--- config.mk ---
export PLATFORM = ihp-sg13g2
export DESIGN_NAME = fetch_ctrl
export DESIGN_NICKNAME = d
export VERILOG_FILES = /design/src/rtl/fetch_ctrl.sv
export SDC_FILE = /design/constraint.sdc
export NUM_CORES = 1
export LEC_CHECK = 0
export BUFFER_PORTS_ARGS = -buffer_cell sg13g2_buf_2
export CORE_ASPECT_RATIO = 1.5
export CORE_MARGIN = 20
export CORE_UTILIZATION = 53
export CTS_BUF_LIST = sg13g2_buf_2 sg13g2_buf_4 sg13g2_buf_8
export DETAILED_ROUTE_END_ITERATION = 12
export PLACE_DENSITY = 0.84
export SYNTH_ARGS = -nofsm -noshare
export SYNTH_HDL_FRONTEND = slang
export SYNTH_SLANG_ARGS = --single-unit
export TNS_END_PERCENT = 50
--- constraint.sdc ---
create_clock -name i_clock -period 1.4 [get_ports i_clock]
set_input_delay 0.28 -clock i_clock [delete_from_list [all_inputs] [get_ports i_clock]]
set_output_delay 0.28 -clock i_clock [all_outputs]
set_load 0.01 [all_outputs]
--- src/rtl/fetch_ctrl.sv ---
// Instruction fetch controller: one outstanding memory request, registered delivery, PC redirect.
// Optional build macro FETCH_ALIGN_CHECK_EN halts on a misaligned redirect target and raises o_fault.
module fetch_ctrl #(
    parameter logic [31:0] RESET_PC = 32'h0000_0000,
    parameter int unsigned PC_STEP  = 4
) (
    input  logic        i_clock,
    input  logic        i_resetn,
    output logic        o_imemReq,
    output logic [31:0] o_imemAddr,
    input  logic        i_imemGnt,
    input  logic        i_imemValid,
    input  logic [31:0] i_imemData,
    output logic        o_instrValid,
    output logic [31:0] o_instr,
    output logic [31:0] o_instrPC,
    input  logic        i_instrReady,
    input  logic        i_redirect,
    input  logic [31:0] i_redirectPC,
    output logic        o_fault
);

    typedef enum logic [2:0] {
        IDLE,
        REQ,
        RESP,
        HOLD,
        DROP,
        HALT
    } state_t;

    state_t      state;
    logic [31:0] pc;
    logic        redirect_bad;

`ifdef FETCH_ALIGN_CHECK_EN
    logic fault_q;

    assign redirect_bad = i_redirect && (i_redirectPC[1:0] != 2'b00);
    assign o_fault      = fault_q;
`else
    assign redirect_bad = 1'b0;
    assign o_fault      = 1'b0;
`endif

    assign o_imemAddr = pc;

    // A granted request always has a response on its way, so any redirect that
    // cuts it off routes through DROP (or straight to REQ if the response is here now).
    always_ff @(posedge i_clock or negedge i_resetn) begin
        if (!i_resetn) begin
            state        <= IDLE;
            pc           <= RESET_PC;
            o_imemReq    <= 1'b0;
            o_instrValid <= 1'b0;
            o_instr      <= 32'h0000_0000;
            o_instrPC    <= 32'h0000_0000;
`ifdef FETCH_ALIGN_CHECK_EN
            fault_q      <= 1'b0;
`endif
        end else if (redirect_bad && (state != IDLE) && (state != HALT)) begin
            state        <= HALT;
            o_imemReq    <= 1'b0;
            o_instrValid <= 1'b0;
`ifdef FETCH_ALIGN_CHECK_EN
            fault_q      <= 1'b1;
`endif
        end else begin
            case (state)
                IDLE: begin
                    state     <= REQ;
                    o_imemReq <= 1'b1;
                end
                REQ: begin
                    if (i_redirect) begin
                        pc <= i_redirectPC;
                        if (i_imemGnt) begin
                            state     <= DROP;
                            o_imemReq <= 1'b0;
                        end
                    end else if (i_imemGnt) begin
                        state     <= RESP;
                        o_imemReq <= 1'b0;
                    end
                end
                RESP: begin
                    if (i_redirect) begin
                        pc <= i_redirectPC;
                        if (i_imemValid) begin
                            state     <= REQ;
                            o_imemReq <= 1'b1;
                        end else begin
                            state <= DROP;
                        end
                    end else if (i_imemValid) begin
                        state        <= HOLD;
                        o_instr      <= i_imemData;
                        o_instrPC    <= pc;
                        o_instrValid <= 1'b1;
                    end
                end
                HOLD: begin
                    if (i_redirect) begin
                        pc           <= i_redirectPC;
                        state        <= REQ;
                        o_imemReq    <= 1'b1;
                        o_instrValid <= 1'b0;
                    end else if (i_instrReady) begin
                        pc           <= pc + 32'(PC_STEP);
                        state        <= REQ;
                        o_imemReq    <= 1'b1;
                        o_instrValid <= 1'b0;
                    end
                end
                DROP: begin
                    // Leaving on the discarded response even if a redirect arrives with it avoids waiting forever.
                    if (i_redirect) begin
                        pc <= i_redirectPC;
                    end
                    if (i_imemValid) begin
                        state     <= REQ;
                        o_imemReq <= 1'b1;
                    end
                end
                HALT: begin
                    state        <= HALT;
                    o_imemReq    <= 1'b0;
                    o_instrValid <= 1'b0;
                end
                default: begin
                    state        <= IDLE;
                    o_imemReq    <= 1'b0;
                    o_instrValid <= 1'b0;
                end
            endcase
        end
    end

endmodule

Word level (Yosys, flattened, before mapping)
Index checks and enable logic that the tools add are counted.

Flip-flop bits (word level): 101. Input port bits: 70. Output and inout bits: 99. Logic and storage cells: 56.

Bitwise operators: 2. Mux-type cells: 25. Add/sub/neg operators: 1. Reduce and logical (&&, ||, !) cells: 9. Equal/unequal tests: 13.

Operator list (number): 32-bit 2-to-1 mux (3); 32-bit one-hot mux with 2 select lines (1); 32-bit by 3-bit adder with 32-bit output (second input constant) (1); 3-bit 2-to-1 mux (9); 3-bit one-hot mux with 6 select lines (1); 2-bit != test (second input constant) (5); 1-bit 2-to-1 mux (9); 3-bit AND reduction (3); 4-bit AND reduction (2); 3-bit by 2-bit == test with 1-bit output (second input constant) (2); 3-bit == test (second input constant) (2); 3-bit != test (second input constant) (2); 3-bit OR reduction (2); 1-bit one-hot mux with 5 select lines (1); 3-bit by 1-bit == test with 1-bit output (second input constant) (1); 3-bit zero test (1); 1-bit one-hot mux with 3 select lines (1); 2-bit by 1-bit != test with 1-bit output (second input constant) (1); 1-bit NOT (2); 2-bit nonzero test (1).

Depth between registers and ports, before layout
Gate-level depths: netlist (run 1).

Word-level depth: 4. Gate-level depth with buffers: 9. Mapped depth without buffers: 5.

Worst setup path before layout (run 1)
OpenSTA, ideal clock, no wires.

Path type: reg2reg. Start: register pc[2], in the netlist o_imemAddr[2]. End: register pc[29], in the netlist o_imemAddr[29]. Stages on the path, launching flop included: 8. Required time: 1.261 ns. Clock period less this slack: 1.302 ns. Setup slack: 0.098 ns. Arrival time: 1.163 ns. Cell sequence: dfrbpq_1 buf_8 nand4_1 buf_4 nor4_2 and4_1 nand3_1 a221oi_1.

Longest elaborated chain between the ends: 4.

RTL lines: start, declared (line 33) `logic [31:0] pc;`; start signal, assigned (line 76) `pc <= i_redirectPC;`; start signal, assigned (line 88) `pc <= i_redirectPC;`; start signal, assigned (line 104) `pc <= i_redirectPC;`; 32-bit by 3-bit adder with 32-bit output (line 109) `pc <= pc + 32'(PC_STEP);`; 32-bit 2-to-1 mux (line 108) `end else if (i_instrReady) begin`; 32-bit 2-to-1 mux (line 103) `if (i_redirect) begin`; 32-bit one-hot mux with 2 select lines (line 69) `case (state)`.

Every way passes these cells. The select of a mux whose other input is x is not followed. A chain may end at the register's enable or synchronous reset.

Final worst setup path (run 1)
Start: register pc[5], in the netlist o_imemAddr[5]. End: register pc[22], in the netlist o_imemAddr[22].

The elaborated chain is that of the path after synthesis.

==> results of run 1 <==
cells in the final DEF (no fill, tap or decap), types with 3 or more instances in the layout:
master / synthesis / final
buf_4: 2 / 3
nor3_1: 9 / 9
mux2_1: 66 / 66
buf_1: 20 / 59
nand4_1: 13 / 13
nand2b_1: 9 / 9
a21oi_1: 23 / 23
nand2_1: 18 / 18
nor4_1: 8 / 8
inv_1: 20 / 31
o21ai_1: 40 / 40
nor2_1: 16 / 15
nand3_1: 22 / 22
a21o_1: 6 / 6
buf_2: 15 / 178
nor2b_1: 3 / 3
or2_1: 7 / 7
a22oi_1: 15 / 15
a221oi_1: 4 / 4
buf_8: 1 / 26
and2_1: 6 / 5
and4_1: 7 / 6
and3_1: 4 / 3
dfrbpq_1: 101 / 100
stage by stage:
step | area [um^2] | instances | utilization [%] | power (W) | TNS (ps)
floorplan | 8716 | 444 | - | 0.007584 | 0
global placement | 10630 | 650 | 67.50 | 0.008997 | 0
detailed placement | 10640 | 651 | 67.55 | 0.009184 | -306.5
CTS | 11100 | 679 | 70.47 | 0.01082 | 0
global route | 11150 | 683 | 70.81 | 0.01131 | -5.749
finish | 11150 | 683 | 70.81 | 0.01082 | 0
cell type report:
class,instances,area [um^2],share of cell area [%]
multi-input cells,284,3326,29.82
repair buffers,249,2299,20.61
flip-flops and latches,101,4950,44.39
inverters,20,108.9,0.9762
tie cells,1,7.258,0.06508
clock inverters,11,59.88,0.5369
clock buffers,17,401.0,3.596
power by group through the flow:
stage          Combinational [W]  Sequential (W)  Clock [W]
2_1_floorplan            0.00143         0.00615          0
3_3_place_gp             0.00300         0.00600          0
3_5_place_dp             0.00313         0.00605          0
4_1_cts                  0.00315         0.00602    0.00164
5_1_grt                  0.00344         0.00613    0.00174
6_report                 0.00317         0.00603    0.00162
state kept, by name, indices dropped and copies added, names as in the netlist:
register and count:
o_instrPC 32, o_imemAddr 32, state 3, o_imemReq 1, o_instrValid 1, o_instr 32
synth_stat cells, drive strengths merged, types with 2 or more instances:
cell      n
dfrbpq  101
mux2     66
o21ai    40
buf      38
a21oi    23
nand3    22
inv      20
nand2    18
nor2     17
a22oi    15
nand4    13
nor3     10
nand2b    9
nor4      9
and4      7
or2       7
a21o      6
and2      6
a221oi    4
and3      4
nor2b     3
or3       2
or4       2
cell families after synthesis:
| kind of cell | share of synthesized area (%) |
|---|---|
| buffers and inverters | 5.079 |
| AND/OR/NAND/NOR | 14.36 |
| multiplexers | 13.74 |
| AO/OA/AOI/OAI | 9.965 |
| other | 0.08327 |
| flip-flops | 56.77 |
repair_timing:
action / in CTS / in global routing
endpoints found under the hold margin: 0 / 0
endpoints found under the setup margin: 0 / 19
setup buffers: 0 / 4
resized for setup: 0 / 8
worst min-delay path by stage:
| stage | start | to | cells after the start |
|---|---|---|---|
| 6_report | i_imemData[0] | o_instr[0] | 2 |
| 4_1_cts | i_imemData[0] | o_instr[0] | 2 |
| 2_1_floorplan | o_imemReq | o_imemReq | 2 |
| 3_5_place_dp | o_instrValid | o_instrValid | 1 |
| 5_1_grt | i_imemData[0] | o_instr[0] | 2 |
| 3_3_place_gp | o_instrValid | o_instrValid | 1 |
metal layers:
| metal | part of all wire [%] | up-vias | global-route usage (%) |
|---|---|---|---|
| Metal5 | 0 | - | 0 |
| Metal4 | 3.6 | 0 | 0.4873 |
| Metal3 | 39 | 141 | 13.41 |
| Metal2 | 57 | 1993 | 27.14 |
| Metal1 | - | 2143 | - |
==> impl_metrics.tcl, run 1 <==
set metrics [dict create \
    status "finished with violations" \
    violations "max-fanout violations" \
    wl_mm 20.68 \
    gr-total-overflow 0 \
    firstDrtPassIters 4 \
    cts-root-buf "buf_8" \
    grt_pass1_wl_mm 30.95 \
    synth_fp_nets 514 \
    hold_viol_final 0 \
    worstSetupPathType "register to register" \
    syn_inst 444 \
    wl_metal3_mm 8.109 \
    fin_crit_sh_pct 96.39 \
    slowest_stage "nor4_2" \
    cp.depth 7 \
    max-clock-path-buffers 2 \
    clkPwrFrac_pct 15.0 \
    clock_skew_ps 6.635 \
    dieWidth_um 144.7 \
    synthFlopType "dfrbpq_1" \
    postRouteAntennaNets 0 \
    reg2reg_depth 7 \
    cts_tree "done" \
    vias_per_cell 6.262 \
    grt_pass1_vias 4265 \
    track_usage_pct 9.800 \
    clkTransAtPathRegs_ps 30 \
    required_ps 1520 \
    crit-reg2reg-capture "o_imemAddr[22]" \
    crit_family "simple AND/OR/NAND/NOR gates" \
    n_fill_cell 739 \
    p_int_w 0.007876 \
    peakVddDrop_mv 8.761 \
    seq_area_frac_synth_pct 56.77 \
    dieArea_um2 28520 \
    cts.sinks 101 \
    num_rows 40 \
    n_tap_cell 0 \
    tightest_slew_ps 251.5 \
    pre_cts_ws_ps -112.0 \
    start_util_pct 55.35 \
    place_congestion 0.6015 \
    powerDensity_nw_per_um2 970.1 \
    grt_antenna_before_repair 0 \
    diodes 0 \
    crit_buf_inv 2 \
    ys_ff_latch 101 \
    relSlewSlack_pct 89.97 \
    die_h_um 197.1 \
    metal4_length_um 738 \
    worstSkewPairLatency_ps 240 \
    yosys.area.top_type "dfrbpq_1" \
    cp_max_fo 4 \
    power.switching_w 0.002942 \
    hold_class "primary input to register" \
    cp_cell_sequence "nand4_1, buf_1, nor4_2, buf_2, nand4_1, or3_1, nand4_1" \
    yosys.cell_types.count 31 \
    grt_max_degree 17 \
    startpoint "o_imemAddr[5]" \
    avgSynthCellArea_um2 19.63 \
    slowest_delay_ps 200 \
    reg2reg_from "o_imemAddr[5]" \
    drc 0 \
    crit_path_end_kind "register" \
    drv_slew 0 \
    io_pins 169 \
    htreeDepth 4 \
    ys_warn_count 1 \
    port_buffers 167 \
    worstPathArrival_ps 1460 \
    vias 4277 \
    drive_gt1_share_pct 31.48 \
    holdWs_ps 233.0 \
    ys_top_cells_by_area "dfrbpq_1 57%, mux2_1 14%, o21ai_1 4.2%" \
    cts_hold_buf 0 \
    areaGrowthSynthToFinish_pct 27.94 \
    cp_common_cell "nand4_1" \
    start_kind "register" \
    hpwl_mm 16.92 \
    crit_end "o_imemAddr[22]" \
    p_leak_nw 363.3 \
    power_frac_comb_pct 29.3 \
    fin_ws_ps 50.52 \
    synth_top_area_share_pct 56.77 \
    core_area_um2 15750 \
    drt_iter0_drc 232 \
    min_period_ps 1349 \
    wl_metal2_mm 11.83 \
    cts_buffers 17 \
    drv_fanout 1 \
    setup_viol 0 \
    wl_per_cell_um 30.28 \
    r2r_setup_slack_ps 50 \
    max_freq_ghz 0.7410 \
    swShare_pct 27.19 \
    p_seq_share_pct 55.7 \
    synth_area_um2 8716 \
    maxCapViolCount 0 \
    layout.nets 744 \
]
Power figures use the tool's default switching activity.
==> inputs of run 2 (changes only) <==
Settings changed: PLACE_DENSITY 0.84 to not set, PLACE_DENSITY_LB_ADDON set to 0.12.
Clock period 1.4 ns to 1.46 ns, I/O delays scaled along.
==> run 2 against run 1 <==
  * The flow still finishes with violations (max-fanout violations)
  * Via count fell by 4.5%
  * Routed wire length fell by 2.1%
  * First-iteration DRC count grew 44%
  * Global-route usage decreased by 0.091 points
  * Setup slack gained 47 ps
  * Critical path depth did not move
  * Count of clock-buffer cells in the layout is the same
  * Final cell count is 1.8% lower
  * Total power is 4.6% lower
  * Register-to-register slack gained 50 ps
  * Flip-flop and latch count unchanged
  * Clock power decreased by 6%
  * Largest cell class unchanged
==> impl_metrics.tcl, run 2 (synthesis results as in run 1) <==
set metrics [dict create \
    status "finished with violations" \
    violations "max-fanout violations" \
    cts_tree "done" \
    htreeDepth 4 \
    fin_crit_sh_pct 93.29 \
    port_buffers 167 \
    drv_fanout 1 \
    gr-total-overflow 0 \
    layout_common_cells "181 x buf_2, 101 x dfrbpq_1, 66 x mux2_1, 46 x buf_1, 40 x o21ai_1" \
    cp_max_fo 8 \
    grt_pass1_vias 4189 \
    vias 4086 \
    dpl-instance-area_um2 10590 \
    n_tap_cell 0 \
    slowest_delay_ps 260 \
    slowest_stage "a221oi_1" \
    start_util_pct 55.35 \
    grt_max_degree 17 \
    mostFrequentLayoutCell "buf_2" \
    wl_metal3_mm 8.397 \
    dieArea_um2 28520 \
    worstSkewPairLatency_ps 230 \
    hpwl_mm 16.48 \
    start_kind "register" \
    cp_common_cell "buf_1" \
    n_fill_cell 773 \
    cts_resized 0 \
    diodes 0 \
    peakVddDrop_mv 9.788 \
    clkTransAtPathRegs_ps 30 \
    cts.sinks 101 \
    hold_class "primary input to register" \
    powerDensity_nw_per_um2 934.2 \
    cts-root-buf "buf_8" \
    highest_layer "Metal4" \
    cp_cell_sequence "or2_1, a221oi_1, nor2_2, buf_1, buf_1, o21ai_1, a22oi_1" \
    vias_per_cell 6.089 \
    firstDrtPassIters 4 \
    grt_antenna_before_repair 0 \
    grt_pass1_wl_mm 30.61 \
    worstSetupPathType "register to register" \
    dieWidth_um 144.7 \
    wl_per_cell_um 30.17 \
    num_rows 40 \
    areaGrowthSynthToFinish_pct 26.73 \
    crit_family "compound AO/OA/AOI/OAI gates" \
    worstPathArrival_ps 1460 \
    max_freq_ghz 0.7342 \
    wl_mm 20.24 \
    cts_setup_buffers 0 \
    maxCapViolCount 0 \
    finalInstanceArea_um2 11050 \
    fin_cells 671 \
    dp_cells 643 \
    core_area_um2 15750 \
    drc 0 \
    max-clock-path-buffers 2 \
    cts_buffers 17 \
    postRouteAntennaNets 0 \
    crit_path_end_kind "register" \
    wl_metal2_mm 11.28 \
    rsz0062_at_grt "false" \
    drt_iter0_drc 333 \
    drv_slew 0 \
    track_usage_pct 9.709 \
    metal4_length_um 567 \
    relSlewSlack_pct 86.28 \
    required_ps 1560 \
    drive_gt1_share_pct 31.45 \
    place_congestion 0.6318 \
    crit_buf_inv 2 \
    p_leak_nw 359.9 \
    layout.nets 732 \
    io_pins 169 \
    hold_viol_final 0 \
    die_h_um 197.1 \
    fin_tns_setup_ps 0 \
    min_period_ps 1362 \
    cts_hold_buf 0 \
    clock_skew_ps 3.400 \
    setup_viol 0 \
    tightest_slew_ps 344.1 \
]
## run 2: cell types whose count changed in the layout (fill, tap and decap cells not counted), sizes merged
| cell | change |
|---|---|
| buf | -12 |
## run 2: power by group
group | switching, W | internal [W]
logic | 0.00155 | 0.00145
clock network | 0.000660 | 0.000871
registers | 0.000539 | 0.00525
## run 2: layout make-up
class                   count  area (um^2)  share of cell area, %
flip-flops and latches    101         4948                  44.79
clock buffers              17        401.0                  3.630
clock inverters            11        59.88                 0.5420
multi-input cells         284         3319                  30.04
tie cells                   1        7.258                0.06570
repair buffers            237         2203                  19.94
inverters                  20        108.9                 0.9855
## run 2: worst register-to-register path, stage delays in order, from the launching register on
cell and delay [ps]:
dfrbpq_1 250, or2_1 150, a221oi_1 260, nor2_2 120, buf_1 140, buf_1 160, o21ai_1 70, a22oi_1 90
## run 2: through the flow
step / utilization [%] / hold WS [ps] / worst slack, ps / power [W]
after floorplan: - / 312.8 / 157.7 / 0.007273
after detailed placement: 67.21 / 300.8 / 105.5 / 0.008843
after CTS: 70.14 / 235.2 / 102.6 / 0.01039
after global placement: 67.21 / 299.9 / 146.2 / 0.008736
final: 70.14 / 251.2 / 97.97 / 0.01032
after global routing: 70.14 / 228.4 / 0.3165 / 0.01085
## run 2: path summary, 6_finish.rpt
kind	startpoint	to	slack [ps]	cells past startpoint
max in group asynchronous	i_resetn	o_instr[1]	690	3
min in group asynchronous	i_resetn	o_imemAddr[2]	330	1
max reg2reg	state[1]	o_imemAddr[7]	100	7
min	i_imemData[22]	o_instr[22]	250	2
max	state[1]	o_imemAddr[7]	100	7
min reg2reg	o_instrValid	o_instrValid	310	1
## run 2: layer usage
metal / up-vias / global-route usage, %
Metal3: 97 / 13.91
Metal1: 2123 / -
Metal4: 0 / 0.09747
Metal2: 1866 / 26.45
Metal5: - / 0
==> inputs of run 3 (changes only) <==
Settings changed: CORE_UTILIZATION 53 to 28.
==> run 3 against run 2 <==
  * The flow still finishes with violations (max-fanout violations)
  * Sequential power decreased by 0.9%
  * Count of clock-buffer cells in the layout unchanged
  * Clock skew increased by 2.2 ps
  * Design area increased by 0.48%
  * Hold slack got worse by 5.2 ps
  * Setup slack improved by 32 ps
  * Highest routed layer unchanged
==> impl_metrics.tcl, run 3 (synthesis results as in run 1) <==
set metrics [dict create \
    status "finished with violations" \
    violations "max-fanout violations" \
    mostFrequentLayoutCell "buf_2" \
    fin_ws_ps 130.2 \
    drive_gt1_share_pct 32.01 \
    p_int_w 0.007553 \
    min_period_ps 1330 \
    p_seq_share_pct 55.4 \
    io_pins 169 \
    hold_viol_final 0 \
    clkPwrFrac_pct 15.6 \
    setup_viol 0 \
    power_frac_comb_pct 29.0 \
    start_util_pct 28.69 \
    cts-root-buf "buf_8" \
    r2r_setup_slack_ps 130 \
    num_rows 56 \
    grt_max_degree 17 \
    startpoint "state[1]" \
    powerDensity_nw_per_um2 934.4 \
    worstPathArrival_ps 1430 \
    hold_class "primary input to register" \
    relSlewSlack_pct 89.46 \
    power.switching_w 0.002816 \
    place_congestion 0.5435 \
    worstSkewPairLatency_ps 230 \
    cts_tree "done" \
    dpl-instance-area_um2 10610 \
    fin_crit_sh_pct 91.08 \
    core_area_um2 30380 \
    pre_cts_ws_ps 57.43 \
    tightest_slew_ps 264.2 \
    firstDrtPassIters 4 \
    crit_end "o_imemAddr[11]" \
    postRouteAntennaNets 0 \
    track_usage_pct 6.205 \
    grt_antenna_before_repair 0 \
    swShare_pct 27.16 \
    metal4_length_um 281 \
    max_freq_ghz 0.7520 \
    cts_hold_buf 0 \
    n_tap_cell 0 \
    dieWidth_um 184.1 \
    grt_pass1_wl_mm 31.91 \
    crit-reg2reg-capture "o_imemAddr[11]" \
    finalInstanceArea_um2 11100 \
    gr-total-overflow 0 \
    utilization_pct 36.53 \
    n_fill_cell 1962 \
    required_ps 1560 \
    max-clock-path-buffers 2 \
    layout.nets 742 \
    die_h_um 256.1 \
    cts_buffers 17 \
    crit_path_end_kind "register" \
    port_buffers 167 \
    grt_pass1_vias 4293 \
    power_w 0.01037 \
    clkTransAtPathRegs_ps 40 \
    worstSetupPathType "register to register" \
    reg2reg_depth 7 \
    htreeDepth 4 \
    wl_metal2_mm 11.81 \
    drt_iter0_drc 198 \
    start_kind "register" \
    fin_tns_setup_ps 0 \
    cp_max_fo 8 \
    drc 0 \
    vias 4091 \
    drv_fanout 1 \
    wl_per_cell_um 32.29 \
    wl_mm 21.99 \
    dieArea_um2 47140 \
    cts.sinks 101 \
    diodes 0 \
    vias_per_cell 6.007 \
    hold_path_startpoint "i_imemData[30]" \
    rsz0062_at_grt "true" \
    clock_skew_ps 5.558 \
    peakVddDrop_mv 5.377 \
    wl_metal3_mm 9.900 \
    maxCapViolCount 0 \
    drv_slew 0 \
    p_leak_nw 1260 \
    hpwl_mm 17.70 \
    reg2reg_from "state[1]" \
    areaGrowthSynthToFinish_pct 27.33 \
    layout_common_cells "187 x buf_2, 101 x dfrbpq_1, 66 x mux2_1, 51 x buf_1, 40 x o21ai_1" \
]
==> run 3: cell count changes in the layout (fill, tap and decap cells not counted), sizes merged <==
| cell | change |
|---|---|
| buf | +10 |
==> run 3: area by class of cell <==
class / count / area [um^2] / area share (%)
clock buffers: 17 / 401.0 / 3.613
clock inverters: 11 / 59.88 / 0.5395
inverters: 20 / 108.9 / 0.9809
multi-input cells: 284 / 3331 / 30.01
flip-flops and latches: 101 / 4948 / 44.58
tie cells: 1 / 7.258 / 0.06539
repair buffers: 247 / 2243 / 20.21
==> run 3: what timing repair did <==
item / CTS / global route
gates resized for setup: 0 / 3
setup buffers: 0 / 1
endpoints found under the setup margin: 0 / 11
==> run 3: how the worst min path moves through the flow <==
stage | to | slack, ps | cells after the start
3_3_place_gp | o_instrValid | 300 | 1
2_1_floorplan | o_imemReq | 310 | 2
5_1_grt | o_instr[24] | 210 | 2
3_5_place_dp | o_imemAddr[9] | 300 | 2
4_1_cts | o_instr[30] | 220 | 2
6_report | o_instr[30] | 250 | 2
==> run 3: routing by layer <==
metal	global-route usage [%]	part of all wire [%]	vias to the layer above
Metal1	-	-	2136
Metal2	15.65	54	1894
Metal3	9.810	45	61
Metal4	0	1.3	0
Metal5	0	0	-
==> run 3: power groups by stage <==
stage               combinational (W)  clock (W)  sequential, W
floorplan                     0.00137          0        0.00590
CTS                           0.00306    0.00168        0.00576
finish                        0.00301    0.00162        0.00574
global route                  0.00334    0.00177        0.00585
detailed placement            0.00305          0        0.00580
global placement              0.00303          0        0.00577
==> run 3: through the flow <==
step	hold WS, ps	std cells
after detailed placement	302.3	652
after floorplan	312.8	444
after global placement	304.4	652
after global routing	209.7	681
after CTS	221.5	680
final	246.0	681
==> run 3: worst max-delay path, stage by stage, from the launching register on <==
cell and delay (ps):
dfrbpq_1 240, or2_1 140, a221oi_1 260, nor2_2 130, buf_2 130, buf_1 150
o21ai_1 70, a22oi_1 80
